File: src/rtl/acc_if_pkg.sv
// Shared types and constants for the accumulator-core method-interface initiator.
package acc_if_pkg;

    localparam int DW = 8;

    // Bit positions inside the packed {err, ovf} result flag vector.
    localparam int FLAG_OVF = 0;
    localparam int FLAG_ERR = 1;
    localparam int FLAG_W   = 2;

    typedef enum logic [2:0] {
        ST_IDLE,
        ST_LEN,
        ST_DATA,
        ST_WAIT,
        ST_RESP
    } acc_mst_state_e;

endpackage

File: src/rtl/acc_shadow_sum.sv
// Shadow copy of the core's running sum; flags signed overflow, sticky until cleared.
module acc_shadow_sum
    import acc_if_pkg::*;
(
    input  logic          CLK,
    input  logic          RST,
    input  logic          clr,
    input  logic          en,
    input  logic [DW-1:0] x,
    output logic          ovf
);

    logic [DW-1:0] sum;
    logic [DW-1:0] sum_next;

    assign sum_next = sum + x;

    // NOTE: state registers use non-blocking assignments so every flop samples pre-edge values.
    always_ff @(posedge CLK) begin
        if (RST) begin
            sum <= '0;
            ovf <= 1'b0;
        end else if (clr) begin
            sum <= '0;
            ovf <= 1'b0;
        end else if (en) begin
            sum <= sum_next;
            // Same-sign operands producing a sign flip is two's-complement overflow.
            if ((sum[DW-1] == x[DW-1]) && (sum_next[DW-1] != sum[DW-1]))
                ovf <= 1'b1;
        end
    end

endmodule

File: src/rtl/acc_stream_master.sv
// Frame initiator: programs len, streams samples into din, drains dout, reports upstream.
module acc_stream_master
    import acc_if_pkg::*;
#(
    parameter int TIMEOUT = 1024,
    parameter int TW      = $clog2(TIMEOUT + 1)
) (
    input  logic          CLK,
    input  logic          RST,
    input  logic [DW-1:0] cmd_len,
    input  logic          cmd_valid,
    output logic          cmd_ready,
    input  logic [DW-1:0] smp_data,
    input  logic          smp_valid,
    output logic          smp_ready,
    output logic [DW-1:0] res_data,
    output logic          res_ovf,
    output logic          res_err,
    output logic          res_valid,
    input  logic          res_ready,
    output logic [DW-1:0] len_value,
    output logic          len_en,
    input  logic          len_rdy,
    output logic [DW-1:0] din_value,
    output logic          din_en,
    input  logic          din_rdy,
    input  logic [DW-1:0] dout_value,
    output logic          dout_en,
    input  logic          dout_rdy,
    output logic          busy
);

    acc_mst_state_e state, state_next;

    logic [DW-1:0]     rem;
    logic [TW-1:0]     tcnt;
    logic              err;
    logic              ovf_sticky;
    logic              cmd_acc;
    logic              wait_tmo;
    logic [FLAG_W-1:0] flags;

    assign cmd_acc   = cmd_valid & cmd_ready;
    assign wait_tmo  = (state == ST_WAIT) && !dout_rdy && (tcnt == TW'(TIMEOUT - 1));
    assign din_value = smp_data;
    assign busy      = (state != ST_IDLE);

    always_ff @(posedge CLK) begin
        if (RST) state <= ST_IDLE;
        else     state <= state_next;
    end

    // NOTE: every output of this block gets a default first, so no path can infer a latch.
    always_comb begin
        state_next = state;
        cmd_ready  = 1'b0;
        smp_ready  = 1'b0;
        len_en     = 1'b0;
        din_en     = 1'b0;
        dout_en    = 1'b0;
        res_valid  = 1'b0;
        // Reset masks all handshakes so the core sees no traffic in the reset cycle.
        if (!RST) begin
            unique case (state)
                ST_IDLE: begin
                    cmd_ready = 1'b1;
                    if (cmd_valid) state_next = (cmd_len == '0) ? ST_RESP : ST_LEN;
                end
                ST_LEN: begin
                    len_en = len_rdy;
                    if (len_rdy) state_next = ST_DATA;
                end
                ST_DATA: begin
                    din_en    = din_rdy & smp_valid;
                    smp_ready = din_rdy & smp_valid;
                    if (din_en && rem == DW'(1)) state_next = ST_WAIT;
                end
                ST_WAIT: begin
                    dout_en = dout_rdy;
                    if (dout_rdy || wait_tmo) state_next = ST_RESP;
                end
                ST_RESP: begin
                    res_valid = 1'b1;
                    if (res_ready) state_next = ST_IDLE;
                end
                default: state_next = ST_IDLE;
            endcase
        end
    end

    always_ff @(posedge CLK) begin
        if (RST) begin
            rem       <= '0;
            len_value <= '0;
            tcnt      <= '0;
            res_data  <= '0;
            err       <= 1'b0;
        end else begin
            if (cmd_acc) begin
                rem       <= cmd_len;
                len_value <= cmd_len;
                tcnt      <= '0;
                res_data  <= '0;
                err       <= (cmd_len == '0);
            end
            if (din_en) rem <= rem - DW'(1);
            if (dout_en) begin
                res_data <= dout_value;
            end else if (state == ST_WAIT) begin
                tcnt <= tcnt + TW'(1);
                if (wait_tmo) err <= 1'b1;
            end
        end
    end

    acc_shadow_sum u_shadow (
        .CLK (CLK),
        .RST (RST),
        .clr (cmd_acc),
        .en  (din_en),
        .x   (smp_data),
        .ovf (ovf_sticky)
    );

    assign flags[FLAG_ERR] = err;
    assign flags[FLAG_OVF] = ovf_sticky;
    assign res_err         = flags[FLAG_ERR];
    assign res_ovf         = flags[FLAG_OVF];

endmodule

File: config.mk
export PLATFORM = asap7
export DESIGN_NAME = acc_stream_master
export DESIGN_NICKNAME = d
export VERILOG_FILES = /design/src/rtl/acc_if_pkg.sv /design/src/rtl/acc_shadow_sum.sv /design/src/rtl/acc_stream_master.sv
export SDC_FILE = /design/constraint.sdc
export NUM_CORES = 1
export LEC_CHECK = 0
export ABC_AREA = 1
export BUFFER_PORTS_ARGS = -buffer_cell BUFx3_ASAP7_75t_R
export CORE_AREA = 1 1 13.7 13.9
export CORNER = WC
export CTS_BUF_LIST = BUFx16f_ASAP7_75t_R
export CTS_CLUSTER_SIZE = 8
export DETAILED_ROUTE_END_ITERATION = 10
export DIE_AREA = 0 0 14.7 14.9
export GPL_TIMING_DRIVEN = 0
export PLACE_DENSITY = 0.57
export SLEW_MARGIN = 20
export SYNTH_ARGS = -nofsm -noshare
export SYNTH_HDL_FRONTEND = slang
export SYNTH_HIERARCHICAL = 1
export SYNTH_MINIMUM_KEEP_SIZE = 0
export SYNTH_SLANG_ARGS = --single-unit
File: constraint.sdc
# times in ps, capacitances in fF
create_clock -name CLK -period 940 [get_ports CLK]
set_input_delay 94 -clock CLK [delete_from_list [all_inputs] [get_ports CLK]]
set_output_delay 94 -clock CLK [all_outputs]
set_load 5 [all_outputs]
File: asap7_excerpts/config.mk
# From asap7/config.mk (excerpt)
# The design's config.mk overrides what is set with ?=.
export DONT_USE_CELLS          = *x1p*_ASAP7* *xp*_ASAP7*
export DONT_USE_CELLS          += SDF* ICG*
export IO_PLACER_H             ?= M4
export IO_PLACER_V             ?= M5
export MIN_ROUTING_LAYER       ?= M2
export MIN_CLK_ROUTING_LAYER   ?= M4
export MAX_ROUTING_LAYER       ?= M7
File: asap7_excerpts/tech.lef
# From asap7/lef/asap7_tech_1x_201209.lef (excerpt)
LAYER M1
  TYPE ROUTING ;
  DIRECTION VERTICAL ;
  PITCH 0.036 ;
  WIDTH 0.018 ;
END M1
LAYER M2
  TYPE ROUTING ;
  DIRECTION HORIZONTAL ;
  WIDTH 0.018 ;
  PITCH 0.045 0.036 ;
END M2
LAYER M3
  TYPE ROUTING ;
  DIRECTION VERTICAL ;
  PITCH 0.036 ;
  WIDTH 0.018 ;
END M3
LAYER M4
  TYPE ROUTING ;
  DIRECTION HORIZONTAL ;
  PITCH 0.048 ;
  WIDTH 0.024 ;
END M4
LAYER M5
  TYPE ROUTING ;
  DIRECTION VERTICAL ;
  PITCH 0.048 ;
  WIDTH 0.024 ;
END M5
LAYER M6
  TYPE ROUTING ;
  DIRECTION HORIZONTAL ;
  PITCH 0.064 ;
  WIDTH 0.032 ;
END M6
LAYER M7
  TYPE ROUTING ;
  DIRECTION VERTICAL ;
  PITCH 0.064 ;
  WIDTH 0.032 ;
  TYPE ROUTING ;
  DIRECTION VERTICAL ;
END M7
# From asap7/lef/asap7sc7p5t_28_R_1x_220121a.lef (excerpt)
SITE asap7sc7p5t
  CLASS CORE ;
  SIZE 0.054 BY 0.270 ;
END asap7sc7p5t
File: asap7_excerpts/setRC.tcl
# From asap7/setRC.tcl (excerpt)
# Resistance in kohm and capacitance in fF, per um of wire. Final timing uses extracted values instead.
set_layer_rc -layer M2 -resistance 4.62311E-02 -capacitance 1.84542E-01
set_layer_rc -layer M3 -resistance 3.63251E-02 -capacitance 1.53955E-01
set_layer_rc -layer M4 -resistance 2.03083E-02 -capacitance 1.89434E-01
set_layer_rc -layer M5 -resistance 1.93005E-02 -capacitance 1.71593E-01
set_layer_rc -layer M6 -resistance 1.18619E-02 -capacitance 1.76146E-01
set_layer_rc -layer M7 -resistance 1.25311E-02 -capacitance 1.47030E-01
set_wire_rc -signal -resistance 3.23151E-02 -capacitance 1.73323E-01
set_wire_rc -clock -resistance 5.13971E-02 -capacitance 1.44549E-01
File: asap7_excerpts/cells.lib
/* Excerpt of the cell library that the flow read, with its values unchanged. It holds, for a
   selection of cell families, the type with the most total area after synthesis (run 1). Some cells
   of the worst setup path after synthesis (run 1) are included. Some of that path's arcs have their
   delay table, with only the index points near the path's slews and loads. Of an arc's conditions,
   only those that set its delay on the path are kept. All files have the units and conditions of
   the first. Everything else is left out. */
/* asap7/lib/NLDM/asap7sc7p5t_AO_RVT_SS_nldm_211120.lib.gz */
library (asap7sc7p5t_AO_RVT_SS_nldm_211120) {
  delay_model : table_lookup;
  capacitive_load_unit (1,ff);
  leakage_power_unit : "1pW";
  time_unit : "1ps";
  voltage_unit : "1V";
  nom_temperature : 100;
  nom_voltage : 0.63;
  operating_conditions (PVT_0P63V_100C) {
    process : 1;
    temperature : 100;
    voltage : 0.63;
  }
  lu_table_template (delay_template_7x7_x1) {
    variable_1 : input_net_transition;
    variable_2 : total_output_net_capacitance;
  }
  cell (AOI21x1_ASAP7_75t_R) {
    area : 0.11664;
    leakage_power () {
      value : 1808.77;
    }
    pin (Y) {
      direction : output;
      function : "(!A1 * !B) + (!A2 * !B)";
      timing () {
        related_pin : "B";
        timing_sense : negative_unate;
        timing_type : combinational;
        when : "(A1 * !A2)";
        cell_rise (delay_template_7x7_x1) {
          index_1 ("10, 20");
          index_2 ("0.72, 1.44, 2.88");
          values ( \
            "16.4854, 21.2389, 30.6509", \
            "19.4792, 24.1901, 33.5064" \
          );
        }
      }
    }
    pin (A1) {
      direction : input;
      capacitance : 1.02945;
    }
    pin (A2) {
      direction : input;
      capacitance : 0.885352;
    }
    pin (B) {
      direction : input;
      capacitance : 1.06635;
    }
  }
}
/* asap7/lib/NLDM/asap7sc7p5t_INVBUF_RVT_SS_nldm_220122.lib.gz */
library (asap7sc7p5t_INVBUF_RVT_SS_nldm_211120) {
  lu_table_template (delay_template_7x7_x1) {
    variable_1 : input_net_transition;
    variable_2 : total_output_net_capacitance;
  }
  cell (BUFx2_ASAP7_75t_R) {
    area : 0.0729;
    pin (Y) {
      direction : output;
      function : "A";
      timing () {
        related_pin : "A";
        timing_sense : positive_unate;
        timing_type : combinational;
        cell_fall (delay_template_7x7_x1) {
          index_1 ("10, 20, 40");
          index_2 ("5.76, 11.52");
          values ( \
            "41.8852, 56.3616", \
            "45.5072, 60.0092", \
            "52.5143, 66.8659" \
          );
        }
      }
    }
    pin (A) {
      direction : input;
      capacitance : 0.5065;
    }
  }
  cell (INVx2_ASAP7_75t_R) {
    area : 0.05832;
    pin (Y) {
      direction : output;
      function : "!A";
      timing () {
        related_pin : "A";
        timing_sense : negative_unate;
        timing_type : combinational;
        cell_rise (delay_template_7x7_x1) {
          index_1 ("20, 40, 80, 160");
          index_2 ("5.76, 11.52, 23.04");
          values ( \
            "28.6687, 47.0249, 83.9176", \
            "36.1645, 54.5015, 91.3986", \
            "49.1032, 69.9361, 106.631", \
            "65.9546, 95.3076, 137.415" \
          );
        }
      }
    }
    pin (A) {
      direction : input;
      capacitance : 1.10936;
    }
  }
}
/* asap7/lib/NLDM/asap7sc7p5t_SEQ_RVT_SS_nldm_220123.lib */
library (asap7sc7p5t_SEQ_RVT_SS_nldm_220123) {
  lu_table_template (delay_template_7x7) {
    variable_1 : input_net_transition;
    variable_2 : total_output_net_capacitance;
  }
  cell (DFFHQNx1_ASAP7_75t_R) {
    area : 0.2916;
    leakage_power () {
      value : 3148.24;
    }
    pin (QN) {
      direction : output;
      function : "IQN";
      timing () {
        related_pin : "CLK";
        timing_sense : non_unate;
        timing_type : rising_edge;
        cell_fall (delay_template_7x7) {
          index_1 ("5, 10");
          index_2 ("5.76, 11.52");
          values ( \
            "109.369, 140.568", \
            "111.196, 142.39" \
          );
        }
      }
    }
    pin (CLK) {
      direction : input;
      capacitance : 0.446638;
    }
    pin (D) {
      direction : input;
      capacitance : 0.524726;
    }
    ff (IQN,IQNN) {
      clocked_on : "CLK";
      next_state : "!D";
    }
  }
}
/* asap7/lib/NLDM/asap7sc7p5t_SIMPLE_RVT_SS_nldm_211120.lib.gz */
library (asap7sc7p5t_SIMPLE_RVT_SS_nldm_211120) {
  lu_table_template (delay_template_7x7_x1) {
    variable_1 : input_net_transition;
    variable_2 : total_output_net_capacitance;
  }
  cell (NAND2x2_ASAP7_75t_R) {
    area : 0.1458;
    pin (Y) {
      direction : output;
      function : "(!A) + (!B)";
      timing () {
        related_pin : "B";
        timing_sense : negative_unate;
        timing_type : combinational;
        cell_rise (delay_template_7x7_x1) {
          index_1 ("40, 80, 160");
          index_2 ("2.88, 5.76");
          values ( \
            "29.5775, 39.4848", \
            "39.5017, 52.8463", \
            "53.3511, 71.7059" \
          );
        }
      }
    }
    pin (A) {
      direction : input;
      capacitance : 1.79122;
    }
    pin (B) {
      direction : input;
      capacitance : 1.91095;
    }
  }
  cell (NOR2x1_ASAP7_75t_R) {
    area : 0.08748;
    leakage_power () {
      value : 1352.53;
    }
    pin (Y) {
      direction : output;
      function : "(!A * !B)";
    }
    pin (A) {
      direction : input;
      capacitance : 0.940205;
    }
    pin (B) {
      direction : input;
      capacitance : 0.955654;
    }
  }
  cell (NOR2x2_ASAP7_75t_R) {
    area : 0.1458;
    pin (Y) {
      direction : output;
      function : "(!A * !B)";
      timing () {
        related_pin : "B";
        timing_sense : negative_unate;
        timing_type : combinational;
        cell_fall (delay_template_7x7_x1) {
          index_1 ("40, 80");
          index_2 ("2.88, 5.76");
          values ( \
            "25.9905, 34.0992", \
            "35.3628, 46.5631" \
          );
        }
      }
    }
    pin (A) {
      direction : input;
      capacitance : 1.81013;
    }
    pin (B) {
      direction : input;
      capacitance : 1.92722;
    }
  }
}
The excerpt's cells in the synthesized netlist (run 1)
- cells by type (cell type ; number ; area (um2)):
    DFFHQNx1 ; 48 ; 13.997
    AOI21x1 ; 32 ; 3.732
    NOR2x1 ; 39 ; 3.412
    NAND2x2 ; 7 ; 1.021
    BUFx2 ; 12 ; 0.875
    NOR2x2 ; 5 ; 0.729
    INVx2 ; 4 ; 0.233
    types not in the excerpt (32) ; 236 ; 23.299
    all cells ; 383 ; 47.298

Slew, load and delay along the worst setup path after synthesis (run 1)
Ideal clock, no wire load.
- path kind: reg-to-reg
- clock arrival at the launching flip-flop: 0.0 ps
- arcs (cell type ; arc ; edge in and out ; slew at the input (ps) ; output load (fF) ; cell delay (ps)):
    DFFHQNx1 ; CLK->QN ; rise->fall ; 0.0 ; 6.39 ; 111.0
    NAND2x2 ; B->Y ; fall->rise ; 87.4 ; 4.23 ; 47.3
    NOR2x2 ; B->Y ; rise->fall ; 54.9 ; 3.05 ; 30.0
    NAND3x2 ; A->Y ; fall->rise ; 29.6 ; 7.57 ; 43.9
    INVx5 ; A->Y ; rise->fall ; 74.1 ; 4.29 ; 23.9
    BUFx12f ; A->Y ; fall->fall ; 25.6 ; 12.90 ; 35.2
    BUFx2 ; A->Y ; fall->fall ; 19.3 ; 6.76 ; 47.8
    INVx2 ; A->Y ; fall->rise ; 40.3 ; 6.15 ; 37.5
    NOR2x1 ; A->Y ; rise->fall ; 50.7 ; 2.23 ; 35.7
    AO21x1 ; B->Y ; fall->fall ; 37.5 ; 1.06 ; 41.2
    AOI21x1 ; B->Y ; fall->rise ; 19.0 ; 1.76 ; 25.9
    NOR2x2 ; A->Y ; rise->fall ; 37.7 ; 0.52 ; 19.8
- data arrival time: 499.2 ps
- required time: 929.8 ps
- setup slack: 430.6 ps

==> results.md, run 1 <==
- Status: finished, final reports clean
- Worst path bufs/invs: 4
- PD cells: approximately 3300 nW/µm²
- Count of final setup violators: 0
- Post-CTS resize count: 0
- Total power: between 150 and 200 µW
- Clock Skew: 3.65 ps
- Worst setup path class: register to register
- RSZ-0062 raised after global routing: false
- Nets: slightly below 500
- Inserted Clock Buffers: 5
- Critical Path Fanout Max: 12
- 1st-iter DRT viols: 65
- Slew Limit Headroom: between 50% and 60%
- IO Port Bufs: 64
- Via count: roughly 3,200
- N_diodes: 0
- Core area: between 150 and 200 µm²
- Seq/Total Area, Yosys: 29.6%
- Mapped Cells: between 300 and 400
- TritonCTS clock tree: done
- Top-Level Pins: between 60 and 70
- Peak supply drop: 1210 µV
- Reg2reg start: state[0]
- H-tree depth: 2
- DRC: 0
- Row cnt: 47
- Antenna-violating nets left: 0
- GR Util All Layers: roughly 5.3%
- Area grow syn2layout: 21.8%
- HP Start: dout_value[7]
- Routability cong.: roughly 0.54
- Wire per inst: between 1.5 and 2 µm
- Share of cells above drive strength 1: between 30% and 40%
- Mapped Nets: 416
- Pins over their slew limit: 0
- 1st-pass router iterations: 4
- Grt total ovfl: 0
- Clk slew on worst S/H paths: ~17 ps
- Leakage power: between 0.7 and 0.8 µW
- Startpoint Class: register
- Worst path max stage delay: roughly 120 ps
- Slew @ Worst Pin: ~140 ps
- Top cell type's share of synthesized area: 29.6%
- Largest cells by area after synthesis: DFFHQNx1, AOI21x1, NOR2x1, NAND2x1, INVx1
- Vias in the first global route: approximately 3,200
- Crit path max-delay family: simple AND/OR/NAND/NOR gates
- Crit path DAT: a little over 600 ps
- Post-synth cell types: 39
- Post-CTS Setup Bufs: 0
- Vias per cell: 5.85
- Yosys reg bits: 48
- Worst min-delay path class: primary input to register
- CP required: just under 1000 ps
- Critical-path top delay cell: DFFHQNx1
- Register-to-register setup slack: between 300 and 400 ps
- Die Y-Extent: roughly 15 µm
- Number of max-cap violations: 0
- Clk buf depth: 2
- Setup TNS: 0 ps
- CP Launch Point: state[0]
- Min cycle time layout: around 560 ps
- Final hold violations: 0
- Most used cell, CP: NOR2x2
- Average cell area after synthesis: around 0.12 µm²
- Root Driver: BUFx16f
- Post-DP HPWL: about 740 µm
- Die X: between 10 and 15 µm
- Worst skew pair latency: 58 ps
- Cell Area, Synth: 47.3 µm²
- Ys Warns: 33
- Initial Util: slightly below 30%
- Synth area leader: DFFHQNx1
- Max Fclk: between 1500 and 2000 MHz
- CP endpoint kind: register
- Worst path cell trace: NAND2x2 -> NOR2x2 -> NAND3x2 -> INVx5 -> BUFx12f -> BUFx2 -> INVx2 -> NOR2x1 -> AO21x1 -> AOI21x1 -> NOR2x2
- Die footprint: around 220 µm²
- Final WL: roughly 900 µm
- Crit share post-route: between 50% and 60%
- Pre-CTS WS: ~390 ps
- Largest net degree at the start of global routing: 15
- Setup ws final: 382 ps
- CTS Sinks: between 40 and 50
- Post-CTS Hold Buffers: 0
- First-pass GRT wire length: roughly 1500 µm
-- worst min-delay path, cell delays in order --
cell and delay (ps):
BUFx3 22, NAND2x1 18, AOI21x1 14
-- worst paths after layout --
check / endpoint / cells after the start
worst max register to register: u_shadow/sum[7] / 11
worst min register to register: u_shadow/ovf / 1
worst max-delay path: u_shadow/sum[7] / 11
worst min-delay path: res_data[7] / 3
-- power breakdown --
group          leakage (µW)  internal [µW]  switching [µW]  total, µW
logic                 0.594           30.5            44.2       75.3
clock network        0.0431           34.5            18.2       52.8
registers             0.124           56.7            4.43       61.3
total                 0.761            122            66.8        189
-- cell usage in the layout, fill, tap and decap left out, types with 3 or more instances in the layout --
cell	instances
NAND3x1	9
XNOR2x1	5
INVx2	5
NOR2x1	39
XNOR2x2	4
DFFHQNx1	48
AOI21x1	32
NOR3x1	3
AND2x2	12
AND3x1	16
INVx3	3
BUFx16f	6
AO21x1	19
BUFx3	67
AOI211x1	5
AND4x1	3
BUFx2	12
OA21x2	11
INVx1	50
BUFx6f	5
AO22x2	7
OAI21x1	18
OR3x1	13
NAND2x1	31
NAND2x2	7
NOR2x2	5
-- area by class of cell --
| cell class | instances | area, µm² |
|---|---|---|
| Fill cell | 801 | 103 |
| Timing Repair Buffer | 64 | 5.60 |
| Inverter | 58 | 2.74 |
| Tap cell | 94 | 2.74 |
| Buffer | 23 | 2.36 |
| Multi-Input combinational cell | 254 | 28.2 |
| Clock inverter | 1 | 0.0583 |
| Clock buffer | 6 | 1.92 |
| Sequential cell | 48 | 14.0 |
-- synthesized netlist by cell type --
library cell and count:
NAND3x2 1, AND3x2 1, AOI211x1 5, AND2x2 12, OAI21x1 18, AO21x2 1
BUFx12f 1, AOI221x1 1, OA21x2 11, AOI21x1 32, BUFx4f 2, INVx3 3
BUFx6f 5, XNOR2x2 4, XNOR2x1 5, FAx1 1, BUFx3 3, AO21x1 19
NAND3x1 9, NOR2x1 39, NOR2x2 5, AND3x1 16, BUFx2 12, AO22x2 7
AND4x1 3, AND2x4 2, AND3x4 1, OR3x1 13, NAND2x1 31, INVx2 4
INVx5 1, NOR3x2 1, DFFHQNx1 48, NAND2x2 7, INVx1 50, NOR3x1 3
AOI22x1 2, XOR2x2 2, OR2x2 2
-- kinds of logic after synthesis --
family / share of synthesized area, %
and+or+nand+nor: 31.8
DFF: 29.6
xor gates and xnor gates: 3.88
adders and majority gates: 0.432
AOI/OAI and AO/OA: 23.5
buffers and inverters: 10.8
-- per-layer routing --
layer / GRT usage, % / wire length, µm
M2: 11.4 / 371
M3: 10.9 / 455
M4: 2.37 / 67
M5: 1.13 / 25
M6: 0 / 0
M7: 0 / 0
-- through the flow --
step	instance area (µm²)	cells	utilization (%)	hold WS (ps)
6_report	57.6	548	35.9	71.8
3_3_place_gp	55.6	541	34.7	80.7
2_1_floorplan	47.3	383	-	76.2
3_5_place_dp	55.6	541	34.7	80.6
5_1_grt	57.6	548	35.9	71.2
4_1_cts	57.6	548	35.9	71.3
-- flip-flops by register name (all words and copies together) (netlist names) --
register      flops
len_value         8
res_err           1
rem               8
u_shadow/sum      8
state             3
res_data          8
tcnt             11
u_shadow/ovf      1
(Power assumes the default switching activity.)
==> run 2: changes to the inputs <==
ABC_AREA = 0   (was 1)
CORE_AREA = 1 1 13.1 13.3   (was 1 1 13.7 13.9)
DIE_AREA = 0 0 14.1 14.3   (was 0 0 14.7 14.9)
PLACE_DENSITY = 0.59   (was 0.57)
clock period = 450 ps   (was 940 ps; I/O delays follow)
==> run 2 against run 1 <==
- count of clock-buffer cells in the layout did not move
- hold slack got worse by 46 ps
- fmax rose by 25%
- design area fell by 5.9%
- global-route usage rose by 0.18 points
- sequential share of layout area rose by 1.5 points
- non-clock buffer count rose by 20
- first-iteration DRC count rose by 7.7%
- register-to-register slack got worse by 380 ps
- largest cell class unchanged
==> results.md, run 2 <==
- Mapped Cells: about 350
- Min cycle time layout: approximately 450 ps
- Grt total ovfl: 0
- Average cell area after synthesis: roughly 0.12 µm²
- Slew Limit Headroom: between 70% and 80%
- TritonCTS clock tree: done
- Routability cong.: roughly 0.52
- Share of cells above drive strength 1: a little under half
- Complex-gate fraction of the synthesized area: 25.0%
- Yosys reg bits: 48
- Pins over their slew limit: 0
- Largest net degree at the start of global routing: 22
- WL M2: roughly 340 µm
- Top sig layer: M5
- Worst skew pair latency: about 57 ps
- M3 WL: around 430 µm
- Inserted Clock Buffers: 5
- Ys Warns: 33
- 1st-iter DRT viols: 70
- Vias in the first global route: 3,245
- Simple-gate share of the synthesized area: 26.1%
- Crit path DAT: 485 ps
- Clk buf depth: 2
- Comb pwr share: a little over a third
- Fin util: a little under two fifths
- Post-synthesis adder-cell area fraction: approximately 1.4%
- Mapped Nets: around 380
- Hold path depth: 3
- Max reg flops: 11
- DRC: 0
- First-pass GRT wire length: ~1400 µm
- Worst setup path class: register to register
- Top cell type's share of synthesized area: between 30% and 40%
- Post-synthesis xor/xnor area fraction: 2.62%
- H-tree depth: 2
- Reg2reg path depth: 8
- Final WL: between 800 and 900 µm
- Vias per cell: 6.24
- Dominant synthesized flop cell: DFFHQNx1
- Core area: 146 µm²
- Switching power total: 116 µW
- Clock power share: slightly above 30%
- Via count: roughly 3,200
- GR Util All Layers: 5.50%
- Wire length on M4: just under 60 µm
- P_int: 256 µW
- IO Port Bufs: 64
- Worst min-delay path class: primary input to register
- Clock Skew: about 3.3 ps
- N_diodes: 0
- Top cells by count, synth: DFFHQNx1, INVx1, AND2x2
- Max Fclk: 2240 MHz
- Initial Util: approximately 30%
- Nets: around 460
- Status: finished, final reports clean
- Ys async rst share: 0%
- Largest register by flop count: tcnt
- Crit share post-route: around 99%
- Largest cells by area after synthesis: DFFHQNx1, AND2x2, INVx1, AO32x1, BUFx2
- Fill cells: between 700 and 800
- Number of max-cap violations: 0
- Setup TNS: 0 ps
- Most numerous cell in the Yosys netlist: DFFHQNx1
- Critical Path Fanout Max: 10
- CP endpoint kind: register
- Area grow syn2layout: 26.7%
- Row cnt: 45
- Clk slew on worst S/H paths: between 15 and 20 ps
- 1st-pass router iterations: 4
- Root Driver: BUFx16f
- CTS Sinks: 48
- Switching Share: 31.2%
- Die footprint: between 200 and 250 µm²
- Count of final setup violators: 0
- Leakage power: 0.780 µW
- Largest family of logic cells by synthesized area: simple AND/OR/NAND/NOR gates
- Die X: 14.1 µm
- Die Y-Extent: around 14 µm
- Startpoint Class: register
- RSZ-0062 raised after global routing: true
- Synth area leader: DFFHQNx1
- Commonest non-fill, non-tap cell in the layout: BUFx3
- Peak supply drop: approximately 1800 µV
- Post-DP HPWL: slightly below 700 µm
- Cell Area, Synth: around 43 µm²
- CP required: 488 ps
- Slew @ Worst Pin: between 90 and 100 ps
- Wire per inst: about 1.7 µm
- Seq/Total Area, Yosys: about a third
- Post-synth cell types: 50
- Sequential share of power: between 30 and 40%
- Most frequent cells in the layout: BUFx3, DFFHQNx1, INVx1
- Total power: about 370 µW
- Final hold violations: 0
- Register-to-register setup slack: around 3 ps
- PD cells: 6880 nW/µm²
- Antenna-violating nets left: 0
- Top-Level Pins: 65
-- run 2: layout make-up --
class | instances | area [µm²] | share of cell area [%]
tap | 90 | 2.62 | 4.84
clock inverter | 2 | 0.190 | 0.350
buffer | 30 | 2.90 | 5.35
sequential | 48 | 14.0 | 25.8
inverter | 49 | 2.36 | 4.36
multi-input combinational | 218 | 23.6 | 43.6
clock buffer | 6 | 1.92 | 3.55
timing repair buffer | 77 | 6.58 | 12.1
-- run 2: kinds of logic after synthesis --
family | Yosys count
xor gates and xnor gates | 7
AOI/OAI and AO/OA | 89
adders and majority gates | 4
and+or+nand+nor | 118
buffers and inverters | 80
DFF | 48
-- run 2: worst paths after layout --
check,start,end
min,cmd_len[1],rem[1]
max,state[0],u_shadow/sum[5]
max reg2reg,state[0],u_shadow/sum[5]
min reg2reg,tcnt[5],tcnt[5]
-- run 2: power by group through the flow --
stage                     clock [µW]  sequential (µW)  combinational [µW]
after detailed placement           0              128                 129
after CTS                        118              124                 131
after floorplan                    0              127                 101
after global placement             0              128                 129
final                            116              124                 133
after global routing             121              125                 140
-- run 2: critical path, stage by stage (launching register included) --
cell,delay [ps]
DFFHQNx1,86
INVx2,33
OR5x1,89
INVx3,27
BUFx6f,38
INVx5,18
OR4x1,61
NAND3x1,30
AND3x2,43
-- run 2: repair_timing --
action | CTS | global route
hold buffers | 0 | 0
setup endpoints to repair | 7 | 4
setup buffers | 7 | 6
resized for setup | 1 | 4
pin swaps | 3 | 3
-- run 2: per-stage QoR --
| step | area (µm²) | setup WS (ps) | hold WS (ps) | instances |
|---|---|---|---|---|
| after global routing | 54.2 | -13.6 | 26.0 | 520 |
| after detailed placement | 51.0 | -48.0 | 80.9 | 500 |
| after global placement | 51.0 | -48.9 | 79.8 | 500 |
| after CTS | 53.6 | -14.0 | 23.4 | 514 |
| after floorplan | 42.8 | -24.9 | 55.9 | 346 |
| final | 54.2 | 2.96 | 25.8 | 520 |
-- run 2: metal layers --
layer / vias up / track usage [%]
M7: - / 0
M6: 0 / 0
M5: 0 / 2.77
M4: 50 / 1.80
M3: 131 / 11.0
M2: 1702 / 11.3
M1: 1364 / -
==> run 3: changes to the inputs <==
CORE_AREA = 1 1 10.2 17.2   (was 1 1 13.1 13.3)
DIE_AREA = 0 0 11.2 18.2   (was 0 0 14.1 14.3)
==> run 3 against run 2 <==
- flip-flop and latch count stayed put
- utilization is 1.1 points higher
- clock power shrank 11%
- largest power group unchanged
- global-route usage rose by 0.22 points
- final cell count grew 6.7%
==> results.md, run 3 (same netlist as run 2, synthesis figures left out) <==
- Die footprint: about 200 µm²
- Fill cells: between 700 and 800
- TritonCTS clock tree: done
- Hold_ws: between 20 and 30 ps
- Setup ws final: between 7 and 8 ps
- Final WL: 944 µm
- Pre-CTS WS: -50.4 ps
- 1st-pass router iterations: 2
- Clk buf depth: 2
- Commonest non-fill, non-tap cell in the layout: BUFx3
- Vias per cell: between 5 and 6
- HP Start: cmd_len[1]
- Slew @ Worst Pin: between 90 and 100 ps
- Clock power share: ~28%
- Row cnt: 59
- Register-to-register setup slack: ~7.3 ps
- Leakage power: 0.794 µW
- Nets: 469
- Min cycle time layout: between 400 and 500 ps
- Crit path DAT: 482 ps
- Wire length on M4: 64 µm
- Switching power total: ~120 µW
- Count of final setup violators: 0
- Worst skew pair latency: 58 ps
- CTS Sinks: 48
- Die Y-Extent: 18.2 µm
- Critical-path top delay cell: DFFHQNx1
- Vias in the first global route: approximately 3,300
- Routability cong.: roughly 0.54
- Antenna-violating nets left: 0
- Largest net degree at the start of global routing: 16
- Clock Skew: 3.94 ps
- Max reg flops: 11
- Clk slew on worst S/H paths: approximately 18 ps
- Post-DP HPWL: roughly 750 µm
- Top-Level Pins: 65
- Crit share post-route: 98.4%
- Worst path max stage delay: between 80 and 90 ps
- N_diodes: 0
- P_int: 247 µW
- Area grow syn2layout: 29.5%
- WL M2: 335 µm
- Reg2reg start: u_shadow/sum[0]
- Peak supply drop: 2380 µV
- Worst min-delay path class: primary input to register
- First-pass GRT wire length: ~1500 µm
- Switching Share: approximately a third
- CP endpoint kind: register
- Most frequent cells in the layout: BUFx3, DFFHQNx1, INVx1
- M3 WL: around 510 µm
- Root Driver: BUFx16f
- Worst setup path class: register to register
- Comb pwr share: a little under two fifths
- CP Launch Point: u_shadow/sum[0]
- Critical Path Fanout Max: 3
- Pins over their slew limit: 0
- Largest register by flop count: tcnt
- Slew Limit Headroom: 70.5%
- Sequential share of power: between 30% and 40%
- Initial Util: 29.4%
- DRC: 0
- H-tree depth: 2
- IO Port Bufs: 64
- CP required: between 400 and 500 ps
- Inserted Clock Buffers: 5
- Final hold violations: 0
- Die X: around 11 µm
- PD cells: 6570 nW/µm²
- Wire per inst: approximately 1.7 µm
- Core area: 145 µm²
- Worst path cell trace: INVx2 -> NAND2x1 -> FAx1 -> BUFx3 -> MAJx2 -> OA211x2 -> OR3x1 -> XNOR2x2 -> AND2x2
- Status: finished, final reports clean
- Number of max-cap violations: 0
- RSZ-0062 raised after global routing: true
- Startpoint Class: register
- Share of cells above drive strength 1: 47.8%
- 1st-iter DRT viols: between 80 and 90
- Via count: between 3,000 and 4,000
- Grt total ovfl: 0
- Max Fclk: roughly 2300 MHz
- GR Util All Layers: around 5.7%
==> run 3: metrics by stage <==
stage / area [µm²] / cells / setup TNS (ps) / utilization (%) / total power (µW)
after floorplan: 42.8 / 346 / -34.6 / - / 228
after global placement: 51.9 / 528 / -160 / 35.7 / 257
after detailed placement: 51.9 / 528 / -163 / 35.7 / 258
after CTS: 54.5 / 546 / 0 / 37.5 / 362
after global routing: 55.4 / 555 / -1.02 / 38.1 / 375
final: 55.4 / 555 / 0 / 38.1 / 364
==> run 3: final cells by class <==
cell class | instances | area, µm² | share of cell area [%]
multi-input combinational | 218 | 23.6 | 42.7
tap | 118 | 3.44 | 6.21
inverter | 49 | 2.36 | 4.26
sequential | 48 | 14.0 | 25.2
buffer | 31 | 3.05 | 5.50
clock buffer | 5 | 1.60 | 2.89
clock inverter | 3 | 0.233 | 0.421
timing repair buffer | 83 | 7.10 | 12.8
==> run 3: final timing paths <==
| kind | endpoint | depth (start not counted) |
|---|---|---|
| min reg2reg | tcnt[5] | 1 |
| max | u_shadow/sum[4] | 9 |
| min | rem[1] | 3 |
| max reg2reg | u_shadow/sum[4] | 9 |
==> run 3: power by group through the flow <==
stage               sequential, µW  combinational (µW)  clock, µW
finish                         124                 137        103
global placement               128                 130          0
global route                   125                 143        107
CTS                            124                 134        104
floorplan                      127                 101          0
detailed placement             128                 130          0
==> run 3: worst max-delay path: cells and delay by family, from the launching register on <==
kind | cells | cell delay [ps]
flops | 1 | 89
buf+inv | 2 | 66
simple gates | 3 | 97
fa+ha+maj | 2 | 81
compound gates | 1 | 48
xor+xnor | 1 | 44
==> run 3: timing repair <==
action,CTS,global route
hold buffers,0,0
setup endpoints to repair,7,5
pin swaps,3,7
endpoints found under the hold margin,0,0
setup buffers,10,9
resized for setup,3,2
==> run 3: layer usage <==
metal,vias up,GRT usage (%),share of wire (%)
M7,-,0,0
M6,0,0,0
M5,0,2.03,3.2
M4,23,1.82,6.8
M3,122,13.5,54
M2,1780,10.2,35
M1,1378,-,-
